--- src/rtl/aux_seg_pkg.sv ---
// Shared constants for the seven-segment scanner: FSM encoding and
// active-low segment patterns ({g,f,e,d,c,b,a}).
package aux_seg_pkg;

  typedef logic [1:0] state_t;

  localparam state_t ST_IDLE  = 2'd0;
  localparam state_t ST_BLANK = 2'd1;
  localparam state_t ST_SHOW  = 2'd2;

  localparam logic [7:0] SEG_OFF   = 8'hFF;
  localparam logic [6:0] SEG_BLANK = 7'h7F;

  localparam logic [6:0] SEG_HEX_0 = 7'h40;
  localparam logic [6:0] SEG_HEX_1 = 7'h79;
  localparam logic [6:0] SEG_HEX_2 = 7'h24;
  localparam logic [6:0] SEG_HEX_3 = 7'h30;
  localparam logic [6:0] SEG_HEX_4 = 7'h19;
  localparam logic [6:0] SEG_HEX_5 = 7'h12;
  localparam logic [6:0] SEG_HEX_6 = 7'h02;
  localparam logic [6:0] SEG_HEX_7 = 7'h78;
  localparam logic [6:0] SEG_HEX_8 = 7'h00;
  localparam logic [6:0] SEG_HEX_9 = 7'h10;
  localparam logic [6:0] SEG_HEX_A = 7'h08;
  localparam logic [6:0] SEG_HEX_B = 7'h03;
  localparam logic [6:0] SEG_HEX_C = 7'h46;
  localparam logic [6:0] SEG_HEX_D = 7'h21;
  localparam logic [6:0] SEG_HEX_E = 7'h06;
  localparam logic [6:0] SEG_HEX_F = 7'h0E;

endpackage

--- src/rtl/aux_seg_scanner_if.sv ---
// Display-side bundle for aux_seg_scanner: scan clock, enable, digit data in;
// cathode/anode drive and current digit index out.
interface aux_seg_scanner_if #(
  parameter int Digits = 8
);
  localparam int IdxBit = $clog2(Digits);

  logic                  scan_clk;
  logic                  en;
  logic [4*Digits-1:0]   data;
  logic [Digits-1:0]     dp;
  logic [7:0]            seg_n;
  logic [Digits-1:0]     an_n;
  logic [IdxBit-1:0]     digit_idx;

  modport master (
    output scan_clk, en, data, dp,
    input  seg_n, an_n, digit_idx
  );

  modport slave (
    input  scan_clk, en, data, dp,
    output seg_n, an_n, digit_idx
  );
endinterface

--- src/rtl/aux_seg_decoder.sv ---
// Hex nibble to active-low seven-segment pattern {g,f,e,d,c,b,a}.
module aux_seg_decoder
  import aux_seg_pkg::*;
(
  input  logic [3:0] nibble,
  output logic [6:0] seg_n
);

  // Pure lookup; unknown codes fall back to all segments off.
  always_comb begin
    seg_n = SEG_BLANK;
    case (nibble)
      4'h0:    seg_n = SEG_HEX_0;
      4'h1:    seg_n = SEG_HEX_1;
      4'h2:    seg_n = SEG_HEX_2;
      4'h3:    seg_n = SEG_HEX_3;
      4'h4:    seg_n = SEG_HEX_4;
      4'h5:    seg_n = SEG_HEX_5;
      4'h6:    seg_n = SEG_HEX_6;
      4'h7:    seg_n = SEG_HEX_7;
      4'h8:    seg_n = SEG_HEX_8;
      4'h9:    seg_n = SEG_HEX_9;
      4'hA:    seg_n = SEG_HEX_A;
      4'hB:    seg_n = SEG_HEX_B;
      4'hC:    seg_n = SEG_HEX_C;
      4'hD:    seg_n = SEG_HEX_D;
      4'hE:    seg_n = SEG_HEX_E;
      4'hF:    seg_n = SEG_HEX_F;
      default: seg_n = SEG_BLANK;
    endcase
  end

endmodule

--- src/rtl/aux_seg_scanner.sv ---
// Multiplexed seven-segment scanner stepping one digit per scan_clk rise,
// with a dark gap between digits. Define AUX_SEG_LZB_EN for leading-zero blanking.
module aux_seg_scanner
  import aux_seg_pkg::*;
#(
  parameter int Digits      = 8,
  parameter int BlankCycles = 4
) (
  input  logic               clk,
  input  logic               rst_n,
  aux_seg_scanner_if.slave   bus
);

  localparam int IdxBit = $clog2(Digits);
  localparam int CntBit = (BlankCycles > 1) ? $clog2(BlankCycles) : 1;

  localparam logic [IdxBit-1:0] IDX_LAST = IdxBit'(Digits - 1);
  localparam logic [IdxBit-1:0] IDX_ZERO = {IdxBit{1'b0}};
  localparam logic [CntBit-1:0] CNT_LOAD = CntBit'(BlankCycles - 1);
  localparam logic [CntBit-1:0] CNT_ZERO = {CntBit{1'b0}};
  localparam logic [CntBit-1:0] CNT_ONE  = CntBit'(1);
  localparam logic [Digits-1:0] AN_OFF   = {Digits{1'b1}};
  localparam logic [Digits-1:0] AN_ONE   = Digits'(1);

  logic              scan_s1_r, scan_s2_r, scan_prev_r;
  logic              tick_s;
  state_t            state_r, state_nx_s;
  logic [CntBit-1:0] cnt_r, cnt_nx_s;
  logic [IdxBit-1:0] idx_r, idx_nx_s, idx_inc_s;
  logic [3:0]        nib_s;
  logic [6:0]        pat_s;
  logic [Digits-1:0] show_an_s;
  logic [7:0]        show_seg_s;
  logic [7:0]        seg_n_r;
  logic [Digits-1:0] an_n_r;

  // Two-flop resynchroniser plus one delay flop for rising-edge detection.
  always_ff @(posedge clk or negedge rst_n) begin
    if (!rst_n) begin
      scan_s1_r   <= 1'b0;
      scan_s2_r   <= 1'b0;
      scan_prev_r <= 1'b0;
    end else begin
      scan_s1_r   <= bus.scan_clk;
      scan_s2_r   <= scan_s1_r;
      scan_prev_r <= scan_s2_r;
    end
  end

  assign tick_s    = scan_s2_r & ~scan_prev_r;
  assign idx_inc_s = (idx_r == IDX_LAST) ? IDX_ZERO : idx_r + IdxBit'(1);

  // Scan sequencing; a low enable overrides everything, including a tick.
  always_comb begin
    state_nx_s = state_r;
    cnt_nx_s   = cnt_r;
    idx_nx_s   = idx_r;
    if (!bus.en) begin
      state_nx_s = ST_IDLE;
      cnt_nx_s   = CNT_ZERO;
    end else begin
      case (state_r)
        ST_IDLE, ST_SHOW: begin
          if (tick_s) begin
            state_nx_s = ST_BLANK;
            cnt_nx_s   = CNT_LOAD;
            idx_nx_s   = idx_inc_s;
          end else begin
            state_nx_s = state_r;
          end
        end
        ST_BLANK: begin
          if (cnt_r == CNT_ZERO) begin
            state_nx_s = ST_SHOW;
          end else begin
            cnt_nx_s = cnt_r - CNT_ONE;
          end
        end
        default: begin
          state_nx_s = ST_IDLE;
          cnt_nx_s   = CNT_ZERO;
        end
      endcase
    end
  end

  // FSM, blank counter and digit index registers.
  always_ff @(posedge clk or negedge rst_n) begin
    if (!rst_n) begin
      state_r <= ST_IDLE;
      cnt_r   <= CNT_ZERO;
      idx_r   <= IDX_LAST;
    end else begin
      state_r <= state_nx_s;
      cnt_r   <= cnt_nx_s;
      idx_r   <= idx_nx_s;
    end
  end

  assign nib_s = bus.data[4*idx_r +: 4];

  aux_seg_decoder u_dec (
    .nibble (nib_s),
    .seg_n  (pat_s)
  );

`ifdef AUX_SEG_LZB_EN
  logic higher_nz_s;
  logic lz_s;

  // A digit is a leading zero when it and every higher digit are zero.
  always_comb begin
    higher_nz_s = 1'b0;
    for (int i = 0; i < Digits; i++) begin
      higher_nz_s = higher_nz_s | ((i >= int'(idx_r)) && (bus.data[4*i +: 4] != 4'h0));
    end
    lz_s = (idx_r != IDX_ZERO) && !higher_nz_s;
  end

  // Drive for the digit about to be lit; a blanked digit keeps only its dp.
  always_comb begin
    show_an_s  = AN_OFF;
    show_seg_s = SEG_OFF;
    if (lz_s && !bus.dp[idx_r]) begin
      show_an_s = AN_OFF;
    end else begin
      show_an_s = ~(AN_ONE << idx_r);
    end
    if (lz_s) begin
      show_seg_s = {~bus.dp[idx_r], SEG_BLANK};
    end else begin
      show_seg_s = {~bus.dp[idx_r], pat_s};
    end
  end
`else
  // Drive for the digit about to be lit.
  always_comb begin
    show_an_s  = ~(AN_ONE << idx_r);
    show_seg_s = {~bus.dp[idx_r], pat_s};
  end
`endif

  // Pins follow the next state; digit content is latched only on entry to SHOW.
  always_ff @(posedge clk or negedge rst_n) begin
    if (!rst_n) begin
      seg_n_r <= SEG_OFF;
      an_n_r  <= AN_OFF;
    end else if (state_nx_s == ST_SHOW) begin
      if (state_r == ST_BLANK) begin
        seg_n_r <= show_seg_s;
        an_n_r  <= show_an_s;
      end else begin
        seg_n_r <= seg_n_r;
        an_n_r  <= an_n_r;
      end
    end else begin
      seg_n_r <= SEG_OFF;
      an_n_r  <= AN_OFF;
    end
  end

  assign bus.seg_n     = seg_n_r;
  assign bus.an_n      = an_n_r;
  assign bus.digit_idx = idx_r;

endmodule
--- src/flat_wrapper.sv ---
// flat-port wrapper written by rule: the top's interface ports become plain ports
module aux_seg_scanner_flat import aux_seg_pkg::*;
#(
  parameter int Digits      = 8,
  parameter int BlankCycles = 4
)
  (clk, rst_n, bus_scan_clk, bus_en, bus_data, bus_dp, bus_seg_n, bus_an_n, bus_digit_idx);
  aux_seg_scanner_if #(.Digits(Digits)) bus_i ();
  input  logic clk;
  input  logic rst_n;
  input wire logic [$bits(bus_i.scan_clk)-1:0] bus_scan_clk;
  input wire logic [$bits(bus_i.en)-1:0] bus_en;
  input wire logic [$bits(bus_i.data)-1:0] bus_data;
  input wire logic [$bits(bus_i.dp)-1:0] bus_dp;
  output wire logic [$bits(bus_i.seg_n)-1:0] bus_seg_n;
  output wire logic [$bits(bus_i.an_n)-1:0] bus_an_n;
  output wire logic [$bits(bus_i.digit_idx)-1:0] bus_digit_idx;
  assign bus_i.scan_clk = bus_scan_clk;
  assign bus_i.en = bus_en;
  assign bus_i.data = bus_data;
  assign bus_i.dp = bus_dp;
  assign bus_seg_n = bus_i.seg_n;
  assign bus_an_n = bus_i.an_n;
  assign bus_digit_idx = bus_i.digit_idx;
  aux_seg_scanner #(.Digits(Digits), .BlankCycles(BlankCycles)) u_core (.clk(clk), .rst_n(rst_n), .bus(bus_i));
endmodule
--- config.mk ---
export PLATFORM = ihp-sg13g2
export DESIGN_NAME = aux_seg_scanner_flat
export DESIGN_NICKNAME = d
export VERILOG_FILES = /design/src/rtl/aux_seg_pkg.sv /design/src/rtl/aux_seg_scanner_if.sv /design/src/rtl/aux_seg_decoder.sv /design/src/rtl/aux_seg_scanner.sv /design/src/flat_wrapper.sv
export SDC_FILE = /design/constraint.sdc
export NUM_CORES = 1
export LEC_CHECK = 0
export BUFFER_PORTS_ARGS = -buffer_cell sg13g2_buf_2
export CAP_MARGIN = 5
export CORE_MARGIN = 20
export CORE_UTILIZATION = 56
export DETAILED_ROUTE_END_ITERATION = 16
export HOLD_SLACK_MARGIN = 0.02
export PLACE_DENSITY = 0.9
export SLEW_MARGIN = 20
export SYNTH_ARGS = -nofsm -noshare
export SYNTH_HDL_FRONTEND = slang
export SYNTH_SLANG_ARGS = --single-unit
export TNS_END_PERCENT = 20
--- constraint.sdc ---
create_clock -name clk -period 2.7 [get_ports clk]
set_input_delay 0.27 -clock clk [delete_from_list [all_inputs] [get_ports clk]]
set_output_delay 0.27 -clock clk [all_outputs]
set_load 0.01 [all_outputs]
### Word-level counts from Yosys, hierarchy flattened

Memory sizes are Yosys's and may differ from the RTL's.
Index checks and enable logic that the tools add are counted.

| storage, ports and cells | value |
|---|---|
| memories | 1 |
| register bits after elaboration | 26 |
| logic and storage cells | 45 |
| output and inout port bits | 19 |
| input bits | 44 |
| bits in read-only memories | 112 |

Memories:

| memory | depth | bits a word | read ports | clocked after Yosys merged registers in | wr ports | line | source |
|---|---|---|---|---|---|---|---|
| (no name shown) | 16 | 7 | 1 | 0 | 0 | aux_seg_decoder.sv:12 | `case (nibble)` |

| operators by class | value |
|---|---|
| reduce and logical (&&, ||, !) cells | 5 |
| magnitude comparators | 1 |
| multiplexer cells | 15 |
| shifts and indexed selects | 2 |
| $add $sub $neg | 2 |
| bitwise logic cells | 4 |
| eq/ne operators | 7 |

Operators with widths:

| operator | count |
|---|---|
| 8-bit 2-to-1 mux | 4 |
| 32-bit by 6-bit variable part select with 4-bit output | 1 |
| 2-bit 2-to-1 mux | 6 |
| 8-bit NOT | 1 |
| 2-bit case mux with 2 select lines | 2 |
| 1-bit by 3-bit << shifter with 8-bit output, first input constant | 1 |
| 2-bit == test, second input constant | 2 |
| 2-bit logical NOT | 2 |
| 3-bit by 4-bit less-than comparator with 1-bit output, second input constant | 1 |
| 3-bit by 1-bit adder with 3-bit output, second input constant | 1 |
| 1-bit binary-select mux with 3-bit select | 1 |
| 3-bit == test, second input constant | 1 |
| 3-bit 2-to-1 mux | 1 |
| 3-bit by 2-bit != test with 1-bit output, second input constant | 1 |
| 3-bit != test, second input constant | 1 |
| 3-bit AND reduction | 1 |
| 2-bit by 1-bit == test with 1-bit output, second input constant | 1 |
| 2-bit != test, second input constant | 1 |
| 1-bit NOT | 2 |
| 2-bit AND reduction | 1 |
| 2-bit OR reduction | 1 |
| 2-bit by 1-bit subtractor with 2-bit output, second input constant | 1 |
| 1-bit bitwise AND | 1 |
| 1-bit 2-to-1 mux | 1 |

### Depth between registers and ports, before layout

Gate-level depths: netlist of the first run.

| logic depth | value |
|---|---|
| depth in word-level cells | 7 |
| mapped depth | 10 |
| gate-level depth less buffers | 7 |

### Modules after synthesis

A second synthesis of the first run with hierarchy kept.

| second synthesis, totals | value |
|---|---|
| cell total of the unflattened synthesis | 174 |
| area, all modules | 2953.8 µm² |

Modules (own cells, without submodules):

| module | instances | cells each | sequential area each (µm²) | area an instance (µm²) |
|---|---|---|---|---|
| aux_seg_scanner | 1 | 137 | 1273.7 | 2565.6 |
| aux_seg_decoder | 1 | 37 | 0.0 | 388.2 |

### Worst setup path after synthesis of the first run

No wires, ideal clock.

| timing path | value |
|---|---|
| path type | register -> register |
| start point | register u_core.idx_r[1], in the netlist u_core.bus.digit_idx[1] |
| end point | register u_core.seg_n_r[0], in the netlist u_core.bus.seg_n[0] |
| setup time | 0.125 ns |
| buffers on the path | 2 |
| setup slack | 1.525 ns |
| data arrival time | 1.049 ns |
| clock period less this slack | 1.175 ns |
| data required time | 2.575 ns |
| stages on the path, launching flop included | 10 |
| cells stage by stage | dfrbpq_1 -> buf_16 -> mux2_1 -> nor3_2 -> nor3_2 -> nand2_2 -> buf_8 -> nand2_1 -> nor3_1 -> nor4_2 |

| between the ends | value |
|---|---|
| longest elaborated chain between the ends | 4 |

Ends and longest elaborated chain:

| item | line | source |
|---|---|---|
| from (decl) | aux_seg_scanner.sv:29 | `logic [IdxBit-1:0] idx_r, idx_nx_s, idx_inc_s;` |
| from (signal assigned) | aux_seg_scanner.sv:96 | `idx_r <= idx_nx_s;` |
| 32-bit by 6-bit variable part select with 4-bit output | aux_seg_scanner.sv:100 | `assign nib_s = bus.data[4*idx_r +: 4];` |
| memory 16 x 7 bit | -- |  |
| 8-bit 2-to-1 mux | aux_seg_scanner.sv:149 | `if (state_r == ST_BLANK) begin` |
| 8-bit 2-to-1 mux | aux_seg_scanner.sv:148 | `end else if (state_nx_s == ST_SHOW) begin` |
| to (signal assigned) | aux_seg_scanner.sv:150 | `seg_n_r <= show_seg_s;` |
| to (signal assigned) | aux_seg_scanner.sv:153 | `seg_n_r <= seg_n_r;` |
| to (decl) | aux_seg_scanner.sv:34 | `logic [7:0] seg_n_r;` |

Every way passes these cells. The select of a mux whose other input is x is not followed.
A chain may end at the register's enable or synchronous reset.

### Worst setup path in the final report of the first run

Same ends and word-level chain as after synthesis.

==> impl.org, run 1 <==
** Final layout
- The area growth from synthesis to layout is 16.4%.
- Summing all multi-input logic gate instances after layout gives 1510 sq um.
- Storage element area :: 1270 sq um
- Number of fill cells :: 290
- Core Util, Final :: 68.6%
- In the final layout, the share of cells above drive strength 1 is 30.5%.
- The net count of the finished layout is 316.
- The number of antenna diodes in the final layout is 0.

** Outcome
- The run finished with clean final reports.

** Clocking
- Number of buffers on the longest clock path :: 2
- After clock tree synthesis, the clock-pin slew on the worst setup and hold paths is 50 ps.
- Sinks on the clock net :: 26
- Post-cts hold buffer count :: 0
- Post-CTS Resized :: 0
- Total number of H-tree levels :: 2
- Root buffer selected by CTS :: sg13g2_buf_4
- Number of buffers created by CTS :: 5
- TritonCTS clock tree :: done
- Once the clock tree was built, the setup fixing pass inserted 0 buffers.
- The clock reaches the later pin of the worst-skew pair after 200 ps.

** Synth
- After synthesis the cells add up to 3170 sq um.
- By area the synthesized netlist is led by sg13g2_dfrbpq_1 (40%), sg13g2_nand2_1 (5.0%), sg13g2_mux4_1 (4.8%).
- By instance count, the leading cell after synthesis is sg13g2_dfrbpq_1.
- The most used flip-flop cell after synthesis is sg13g2_dfrbpq_1.
- Top cell type's share of synthesized area :: 40.2%
- Cell variety after synth :: 38
- Most common library cells after synthesis :: sg13g2_dfrbpq_1 (26), sg13g2_nand2_1 (22), sg13g2_inv_1 (21)
- Synth warnings :: 1
- The synthesized design contains 26 register bits.
- Summed over all instances, the cell type with the most area after synthesis is sg13g2_dfrbpq_1.
- The share of the Yosys chip area taken by registers is 40.2%.
- Gate Count Post-Synth :: 200
- Number of nets in the synthesized netlist :: 244
- A synthesized cell averages 15.8 sq um.

** Die
- Core Region :: 5380 sq um
- Die Span Y :: 115 um
- The design received a total of 0 well taps at floorplan.
- Once the floorplan was initialized, standard cells occupied 58.9% of the core.
- The die is 115 um wide.
- Count of pins on the block boundary :: 63
- The die covers 13300 sq um.
- Placement Rows :: 19

** Global route
- First-pass GRT wire length :: 10.7 mm
- Via count of the first global-routing pass :: 1672
- The initial antenna violation count came to 0.
- Congestion Overflow GR :: 0
- Maximum number of pins on one net before global-route repair :: 9
- Overall fraction of global-route tracks in use :: 7.06%

** Timing
- Fmax achieved :: 578 MHz
- The max-slew violation total from the final report was 0.
- Tightest slew margin relative to the limit :: 89.1%
- Max-fanout violation count :: 0
- Setup repair after global routing left no endpoint under its margin.
- Across all hold checks on the routed design, the worst slack comes to 160 ps.
- Measured slew at the worst slew-check pin :: 273 ps
- The worst path uses 64.1% of the clock period.
- The worst path needs 1730 ps of the cycle, external delays included.
- The clock arrives with 7.69 ps of skew.
- Final hold viol count :: 0
- Setup violations, final :: 0
- Fin worst setup slack :: 969 ps
- After routing, the total negative slack on setup checks comes to 0 ps.

** Worst setup path
- Data arrives at the worst endpoint at 1810 ps.
- CP endpoint kind :: register
- The worst setup path is of the reg2reg kind.
- STA classifies the critical path startpoint as a register.
- The worst register-to-register path has a depth of 9.
- Req. time, crit path :: 2780 ps
- In this run the register-to-register setup slack is 970 ps.
- Largest driver fanout on the critical path :: 8

** Drt
- The first routing iteration left 59 violations.
- After detailed routing, the number of remaining DRC violations is 0.
- Wire length after detailed routing :: 6.60 mm
- Average wire length per cell after detail routing :: 24.3 um
- DR pass1 iterations :: 4
- For this block, the via count after detailed routing is 1616.
- Number of antenna-violating nets in the routed design :: 0
- Using the TritonRoute via totals, the vias-per-cell ratio works out to 5.94.

** Place
- Summed over all nets, the half-perimeter wirelength after detailed placement is 5.44 mm.
- Count of buffers from port buffering :: 62
- Post-Place Setup Slack :: 1000 ps
- Final estimated routing congestion in global placement :: 0.608

** Power
- Summed over all cells, the static leakage comes to 121 nW.
- Ratio of total power to cell area :: 353 nW/um^2
- The design draws 1.30 mW.
- Maximum resistive drop on vdd :: 3590 uV

** Run
- Max-cap viol count :: 0

** Min path
- The worst hold path belongs to the class in2reg.
- Hold Crit Depth :: 1
==> layer usage <==
layer	share of wire, %	wire [um]	track usage, %
Metal2	49	3240	17.0
Metal5	0	0	0
Metal3	49	3220	11.9
Metal4	2.2	144	0
==> critical path: stages, from the launching register on <==
cell and delay [ps]:
sg13g2_dfrbpq_1 300, sg13g2_buf_1 250, sg13g2_mux2_2 230, sg13g2_nor3_1 140, sg13g2_nor3_2 80, sg13g2_nand2_2 60, sg13g2_buf_1 160, sg13g2_nand2_1 150
sg13g2_nor3_1 170, sg13g2_nor4_2 80
==> report_power, final <==
part / switching (mW) / internal [mW] / total (mW)
sequential: 0.0313 / 0.564 / 0.596
combinational: 0.311 / 0.243 / 0.554
clock: 0.0813 / 0.0707 / 0.152
==> state kept, by name, indices dropped and copies added, names as in the netlist <==
name,flops
u_core.bus.seg_n,8
u_core.scan_s2_r,1
u_core.bus.an_n,8
u_core.cnt_r,2
u_core.bus.digit_idx,3
u_core.scan_s1_r,1
u_core.state_r,2
u_core.scan_prev_r,1
==> cell type report <==
| cell class | count | area share [%] |
|---|---|---|
| timing repair buffer | 77 | 18.2 |
| sequential | 26 | 34.5 |
| inverter | 25 | 3.98 |
| clock inverter | 2 | 0.295 |
| clock buffer | 5 | 1.97 |
| multi-input combinational | 137 | 41.0 |
==> path summary, 6_finish.rpt <==
kind | startpoint | endpoint
hold / removal | bus_scan_clk | u_core.scan_s1_r
setup reg to reg | u_core.bus.digit_idx[1] | u_core.bus.seg_n[0]
setup / recovery | u_core.bus.digit_idx[1] | u_core.bus.seg_n[0]
min in group asynchronous | rst_n | u_core.bus.seg_n[1]
max in group asynchronous | rst_n | u_core.bus.an_n[7]
hold reg to reg | u_core.scan_s1_r | u_core.scan_s2_r
==> cell families after synthesis <==
logic type,synth area share (%)
flops,40.2
mux,8.87
simple gates,25.4
xor+xnor,0.916
compound gates,12.5
buf+inv,12.1
==> placed cells by master, fill, tap and decap left out, types with 6 or more instances in the layout <==
| cell | netlist | routed |
|---|---|---|
| sg13g2_buf_2 | 1 | 62 |
| sg13g2_dfrbpq_1 | 26 | 26 |
| sg13g2_inv_1 | 21 | 23 |
| sg13g2_nand2_1 | 22 | 22 |
| sg13g2_o21ai_1 | 15 | 15 |
| sg13g2_buf_1 | 0 | 15 |
| sg13g2_a21oi_1 | 11 | 11 |
| sg13g2_nor3_1 | 11 | 11 |
| sg13g2_nor2_1 | 9 | 9 |
| sg13g2_and2_1 | 9 | 9 |
| sg13g2_nand3_1 | 6 | 6 |
| sg13g2_mux2_1 | 6 | 6 |
==> per-stage QoR <==
step | std cells | area (sq um)
floorplan | 200 | 3170
global placement | 265 | 3610
detailed placement | 265 | 3610
CTS | 272 | 3690
global route | 272 | 3690
finish | 272 | 3690
No activity file was read; power rests on OpenSTA's default activity.
==> run 2, diff against run 1 <==
CORE_UTILIZATION = 52   (was 56)
PLACE_DENSITY = 0.84   (was 0.9)
clock period = 1.8 ns   (was 2.7 ns; I/O delays follow)
==> impl.org, run 2 (synthesis results as in run 1) <==
** Timing
- The peak clock frequency supported by timing is 659 MHz (+14%).
- Setup repair after global routing left no endpoint under its margin.
- The relative slew slack came to 83.2% (-5.9 points).
- Max-fanout violation count :: 0 (unchanged)
- Post-route clock period utilization :: 84.4% (+20 points)
- Final hold viol count :: 0 (unchanged)
- Accumulated negative setup slack :: 0 ps (unchanged)
- Post-layout min period :: 1520 ps (-212 ps)
- The actual transition at the worst max-transition pin was 422 ps (+149 ps).
- Setup violations, final :: 0 (unchanged)
- Skew final :: 11.6 ps (+3.93 ps)
- The max-slew violation total from the final report was 0 (unchanged).

** Clocking
- The clock transition at the register clock pins on the worst setup and hold paths after CTS came to 60 ps (about the same).
- The quantity of hold-fixing buffers added after cts was 0 (unchanged).
- Sinks on the clock net :: 26 (unchanged)
- The number of setup buffers added after CTS is 0 (unchanged).
- The number of buffers added by the clock tree synthesis step came to 5 (unchanged).
- The post-cts repair resize count was 0 (unchanged).
- The maximum level of the CTS H-tree was 2 (unchanged).
- CTS placed an instance of sg13g2_buf_4 at the clock tree root.
- TritonCTS built the clock tree.
- Number of buffers on the longest clock path :: 2 (unchanged)
- The clock network latency to the later pin of the worst-skew pair is 200 ps (about the same).

** Drt
- The detailed-route vias per instance is 5.89 (-0.91%).
- Number of antenna-violating nets in the routed design :: 0 (unchanged)
- DR iter-0 viols :: 64 (+8.5%)
- Wire length after detailed routing :: 6.76 mm (+2.4%)
- DR pass1 iterations :: 4 (unchanged)
- The detailed-route DRC error count came to 0 (unchanged).
- Via count :: 1613 (-0.19%)
- Average wire length per cell after detail routing :: 24.7 um (+1.7%)

** Place
- Final estimated routing congestion in global placement :: 0.605 (-0.54%)
- Placed wire-length estimate :: 5.54 mm (+1.8%)
- Count of buffers from port buffering :: 62 (unchanged)
- The placed instance count came to 267 (+0.75%).

** Final layout
- The fill cell instance count of the final layout was 288 (-0.69%).
- The count of nets after finishing is 318 (+0.63%).
- The top cell types in the final layout, fill and taps aside, are sg13g2_buf_2 (65), sg13g2_dfrbpq_1 (26), sg13g2_inv_1 (23).
- Area growth from synthesis to final layout :: 17.0%
- The final cell count without fillers is 274 (+0.74%).
- The number of inserted diodes was 0 (unchanged).
- The fraction of layout instances using a drive strength above 1 is 31.4% (+0.87 points).
- The library cell used most frequently in the layout, excluding fill and tap cells, is sg13g2_buf_2.

** Worst setup path
- Crit Path Class :: reg2reg
- CP endpoint kind :: register
- Largest driver fanout on the critical path :: 8 (unchanged)
- Data arrival at the endpoint of the critical path :: 1600 ps (-210 ps)
- STA classifies the critical path startpoint as a register.
- Req. time, crit path :: 1890 ps (-890 ps)

** Power
- The total power per unit cell area was 531 nW/um^2 (+51%).
- The leakage power summed over all cells is 138 nW (+15%).
- Maximum resistive drop on vdd :: 5190 uV (+44%)

** Global route
- First-pass GRT wire length :: 10.6 mm (-1.2%)
- Number of antenna violations at the first check in global routing :: 0 (unchanged)
- The overall track demand over capacity in global routing is 6.84% (-0.22 points).
- The global-route congestion overflow total was 0 (unchanged).
- The number of global-route vias before repair is 1721 (+2.9%).
- The largest net degree at the start of global routing is 9 (unchanged).

** Die
- Count of pins on the block boundary :: 63 (unchanged)
- Die W :: 118 um (+2.5%)
- Placement Rows :: 19 (unchanged)
- The core region area was 5580 sq um (+3.8%).
- Die Span Y :: 118 um (+2.5%)
- The tap cell instance count came to 0 (unchanged).
- The floorplan die area is 13900 sq um (+5.0%).
- Starting utilization of the core area :: 56.8% (-2.2 points)

** Run
- The reported max-cap violation count was 0 (unchanged).

** Outcome
- The run finished with clean final reports.

** Min path
- Hold WC Path Type :: in2reg
-- run 2: cell count changes in the layout (fill, tap and decap cells not counted), sizes merged --
cell | before | now
buf | 82 | 84
-- run 2: layout make-up --
cell class                      instances  area (sq um)  share of cell area (%)
Clock buffer                            5          72.6                    1.96
Clock inverter                          2          10.9                   0.294
Inverter                               25           147                    3.96
Multi-Input combinational cell        137          1510                    40.8
Sequential cell                        26          1270                    34.3
Timing Repair Buffer                   79           691                    18.6
-- run 2: routing by layer --
| layer | global-route usage [%] | routed length (um) | vias to the layer above |
|---|---|---|---|
| Metal2 | 15.1 | 3110 | 726 |
| Metal1 | - | - | 854 |
| Metal3 | 12.6 | 3530 | 33 |
| Metal4 | 0 | 124 | 0 |
| Metal5 | 0 | 0 | - |
-- run 2: report_power, final --
part | internal (mW) | total (mW) | switching (mW)
Combinational | 0.376 | 0.849 | 0.473
Sequential | 0.846 | 0.889 | 0.0430
Clock | 0.106 | 0.232 | 0.126
Total | 1.33 | 1.97 | 0.642
-- run 2: final timing paths --
| check | start | to | slack (ps) | cells after the start |
|---|---|---|---|---|
| min in group asynchronous | rst_n | u_core.bus.seg_n[2] | 190 | 1 |
| min reg2reg | u_core.scan_s1_r | u_core.scan_s2_r | 210 | 0 |
| max | u_core.bus.digit_idx[0] | u_core.bus.seg_n[0] | 280 | 7 |
| max in group asynchronous | rst_n | u_core.bus.an_n[4] | 1130 | 3 |
| min | bus_scan_clk | u_core.scan_s1_r | 70 | 1 |
| max reg2reg | u_core.bus.digit_idx[0] | u_core.bus.seg_n[0] | 280 | 7 |
-- run 2: per-stage QoR --
stage / total power [mW] / hold slack, ps / setup WS [ps] / instance area (sq um) / utilization (%)
CTS: 1.97 / 65.5 / 288 / 3710 / 66.4
floorplan: 1.68 / 184 / 625 / 3170 / -
global route: 2.08 / 54.6 / 146 / 3710 / 66.4
finish: 1.97 / 71.2 / 281 / 3710 / 66.4
detailed placement: 1.74 / 196 / 308 / 3630 / 64.9
global placement: 1.72 / 190 / 336 / 3630 / 64.9
-- run 2: critical path: stages, from the launching register on --
cell and delay, ps:
sg13g2_dfrbpq_1 270, sg13g2_buf_1 190, sg13g2_nor2_1 90, sg13g2_a221oi_1 370, sg13g2_buf_2 220, sg13g2_nand3_1 80, sg13g2_nor3_1 120, sg13g2_nor4_2 70
==> run 3, diff against run 2 <==
CORE_UTILIZATION = 47   (was 52)
PLACE_DENSITY = 0.8   (was 0.84)
clock period = 1.33 ns   (was 1.8 ns; I/O delays follow)
==> impl.org, run 3 (synthesis results as in run 1) <==
** Timing
- Final hold viol count :: 0 (unchanged)
- Post-route clock period utilization :: 96.2% (+12 points)
- Post-layout min period :: 1280 ps (-240 ps)
- The number of max-fanout violations in the final report was 0 (unchanged).
- The peak clock frequency supported by timing came to 782 MHz (+19%).
- The total of endpoints with negative setup slack in the final report is 0 (unchanged).
- The relative slew slack is 88.1% (+5.0 points).
- Setup repair after global routing missed its margin :: true
- Skew final :: 5.81 ps (-5.81 ps)
- Accumulated negative setup slack :: 0 ps (unchanged)
- Worst Hold Margin :: 122 ps (+51.2 ps)
- Final number of max-transition violations :: 0 (unchanged)
- The actual transition at the worst max-transition pin came to 297 ps (-124 ps).

** Die
- Count of pins on the block boundary :: 63 (unchanged)
- The floorplan row count was 21 (+2).
- The die span in y was 122 um (+3.4%).
- Starting utilization of the core area :: 48.9% (-7.8 points)
- Core Region :: 6480 sq um (+16%)
- The floorplan die area is 14900 sq um (+7.0%).
- Die W :: 122 um (+3.4%)
- The tap cell instance count is 0 (unchanged).

** Power
- The maximum resistive drop on vdd came to 5940 uV (+14%).
- The overall power consumption was 2.86 mW (+45%).
- The total power per unit cell area was 732 nW/um^2 (+38%).
- Reported leakage power :: 188 nW (+35%)

** Worst setup path
- Logic depth of the worst path, buffers included :: 9 (+2)
- The worst setup slack for register-to-register paths was 50 ps (-230 ps).
- The critical path goes through buf_1 -> mux2_2 -> nor3_1 -> nor3_2 -> nand2_2 -> buf_1 -> nand3b_1 -> a21oi_1 -> o21ai_1.
- Data arrival at the endpoint of the critical path :: 1370 ps (-230 ps)
- The maximum cell stage delay along the critical path is 240 ps (-130 ps).
- The startpoint identified for the worst register-to-register timing path is u_core.bus.digit_idx[1].
- Among all stages on the critical path, the largest delay is contributed by sg13g2_dfrbpq_2.
- Worst reg2reg endpoint :: u_core.bus.seg_n[2]
- Number of buffer and inverter instances along the worst setup path :: 2 (unchanged)
- STA classifies the critical path startpoint as a register.
- In this design, the critical path's most frequently occurring cell is sg13g2_buf_1.
- Depth of the most critical reg-to-reg path :: 9 (+2)
- Crit path max-delay family :: simple AND/OR/NAND/NOR gates
- CP endpoint kind :: register
- Crit Path Class :: reg2reg
- The critical path required time is 1420 ps (-470 ps).
- The peak fanout along the critical path came to 8 (unchanged).

** Global route
- The global-route congestion overflow total is 0 (unchanged).
- Maximum number of pins on one net before global-route repair :: 9 (unchanged)
- The overall track demand over capacity in global routing was 6.47% (-0.37 points).
- The wire length of the first global-routing pass is 10.7 mm (+1.2%).
- Via count of the first global-routing pass :: 1773 (+3.0%)
- Number of antenna violations at the first check in global routing :: 0 (unchanged)

** Clocking
- TritonCTS clock tree :: done
- Number of buffers created by CTS :: 5 (unchanged)
- Number of buffers on the longest clock path :: 2 (unchanged)
- The number of sinks driven by the clock tree was 26 (unchanged).
- The tree is rooted in a sg13g2_buf_4.
- The maximum level of the CTS H-tree was 2 (unchanged).
- Clock latency on the worst-skew pair :: 200 ps (about the same)
- The clock transition at the register clock pins on the worst setup and hold paths after CTS is 50 ps (about the same).

** Final layout
- The top cell types in the final layout, fill and taps aside, are sg13g2_buf_2 (65), sg13g2_buf_1 (30), sg13g2_inv_1 (23), sg13g2_dfrbpq_1 (23), sg13g2_nand2_1 (22).
- The fraction of layout instances using a drive strength above 1 is 32.1% (+0.70 points).
- Net count, final :: 337 (+6.0%)
- Number of fill cells :: 334 (+16%)
- Design Area, Final :: 3910 sq um (+5.4%)
- Leaving out fill and tap cells, the most frequent cell in the layout is sg13g2_buf_2.
- Compared with the post-synthesis result, the final layout area differs by 23.4%.
- Inserted Diodes :: 0 (unchanged)

** Drt
- Number of antenna-violating nets in the routed design :: 0 (unchanged)
- Vias per cell :: 5.77 (-2.0%)
- The number of vias after detailed routing was 1691 (+4.8%).
- The length of routed wiring on Metal2 came to 3.21 mm (+3.3%).
- DR iter-0 viols :: 71 (+11%)
- The wire length per cell is 23.3 um (-5.6%).
- The total detailed-routing wirelength is 6.83 mm (+0.99%).
- # DRC :: 0 (unchanged)
- The Metal4 wire length was 113 um (-8.9%).
- Metal3 WL post-DR :: 3.50 mm (-0.62%)
- The number of iterations in the first detailed-routing pass is 4 (unchanged).

** Place
- Count of buffers from port buffering :: 62 (unchanged)
- The final estimated routing congestion in global placement is 0.615 (+1.7%).
- The placed instance area is 3750 sq um (+3.4%).
- Placed wire-length estimate :: 5.64 mm (+1.7%)

** Run
- Max-cap viol count :: 0 (unchanged)

** Min path
- The worst hold path terminates at u_core.cnt_r[0].
- Hold Crit Depth :: 2 (+1)
- The worst hold path begins at bus_en.
- The path class of the tightest hold or removal check is in2reg.

** Outcome
- The run finished with clean final reports.
==> run 3: worst register-to-register path: stages (launching register included) <==
cell and delay (ps):
sg13g2_dfrbpq_2 240, sg13g2_buf_1 110, sg13g2_mux2_2 180, sg13g2_nor3_1 120, sg13g2_nor3_2 70, sg13g2_nand2_2 80
sg13g2_buf_1 130, sg13g2_nand3b_1 100, sg13g2_a21oi_1 90, sg13g2_o21ai_1 60
==> run 3: worst max path at each step <==
stage | endpoint | start | slack (ps)
after floorplan | u_core.bus.seg_n[0] | u_core.bus.digit_idx[1] | 160
after global placement | u_core.bus.seg_n[0] | u_core.bus.digit_idx[1] | -9
after detailed placement | u_core.bus.seg_n[0] | u_core.bus.digit_idx[1] | -20
after CTS | u_core.bus.seg_n[0] | u_core.bus.digit_idx[1] | 30
after global routing | u_core.bus.seg_n[2] | u_core.bus.digit_idx[1] | -40
final | u_core.bus.seg_n[2] | u_core.bus.digit_idx[1] | 50
==> run 3: layout make-up <==
type	instances	area [sq um]	share of cell area, %
Inverter	25	147	3.76
Sequential cell	26	1280	32.7
Clock buffer	5	72.6	1.86
Multi-Input combinational cell	137	1530	39.1
Clock inverter	2	10.9	0.278
Timing Repair Buffer	98	871	22.3
==> run 3: power breakdown <==
part / switching [mW] / total (mW) / internal, mW
Clock: 0.167 / 0.311 / 0.144
Combinational: 0.684 / 1.32 / 0.641
Sequential: 0.0705 / 1.22 / 1.15
==> run 3: per-layer routing <==
layer / track usage (%) / share of wire, % / up-vias
Metal1: - / - / 891
Metal2: 14.0 / 47 / 763
Metal3: 12.0 / 51 / 37
Metal4: 0.0326 / 1.7 / 0
Metal5: 0 / 0 / -
==> run 3: repair_timing <==
action / 4_1_cts / 5_1_grt
hold buffers: 1 / 0
setup buffers: 0 / 5
setup endpoints to repair: 6 / 7
pin swaps: 0 / 5
gates resized for setup: 2 / 6
hold endpoints to repair: 1 / 0
==> run 3: metrics by stage <==
stage	setup WS (ps)	utilization [%]	instances
5_1_grt	-43.9	60.4	293
3_3_place_gp	-9.03	57.9	280
3_5_place_dp	-24.0	57.9	280
6_report	51.1	60.4	293
4_1_cts	30.1	59.5	288
2_1_floorplan	155	-	200
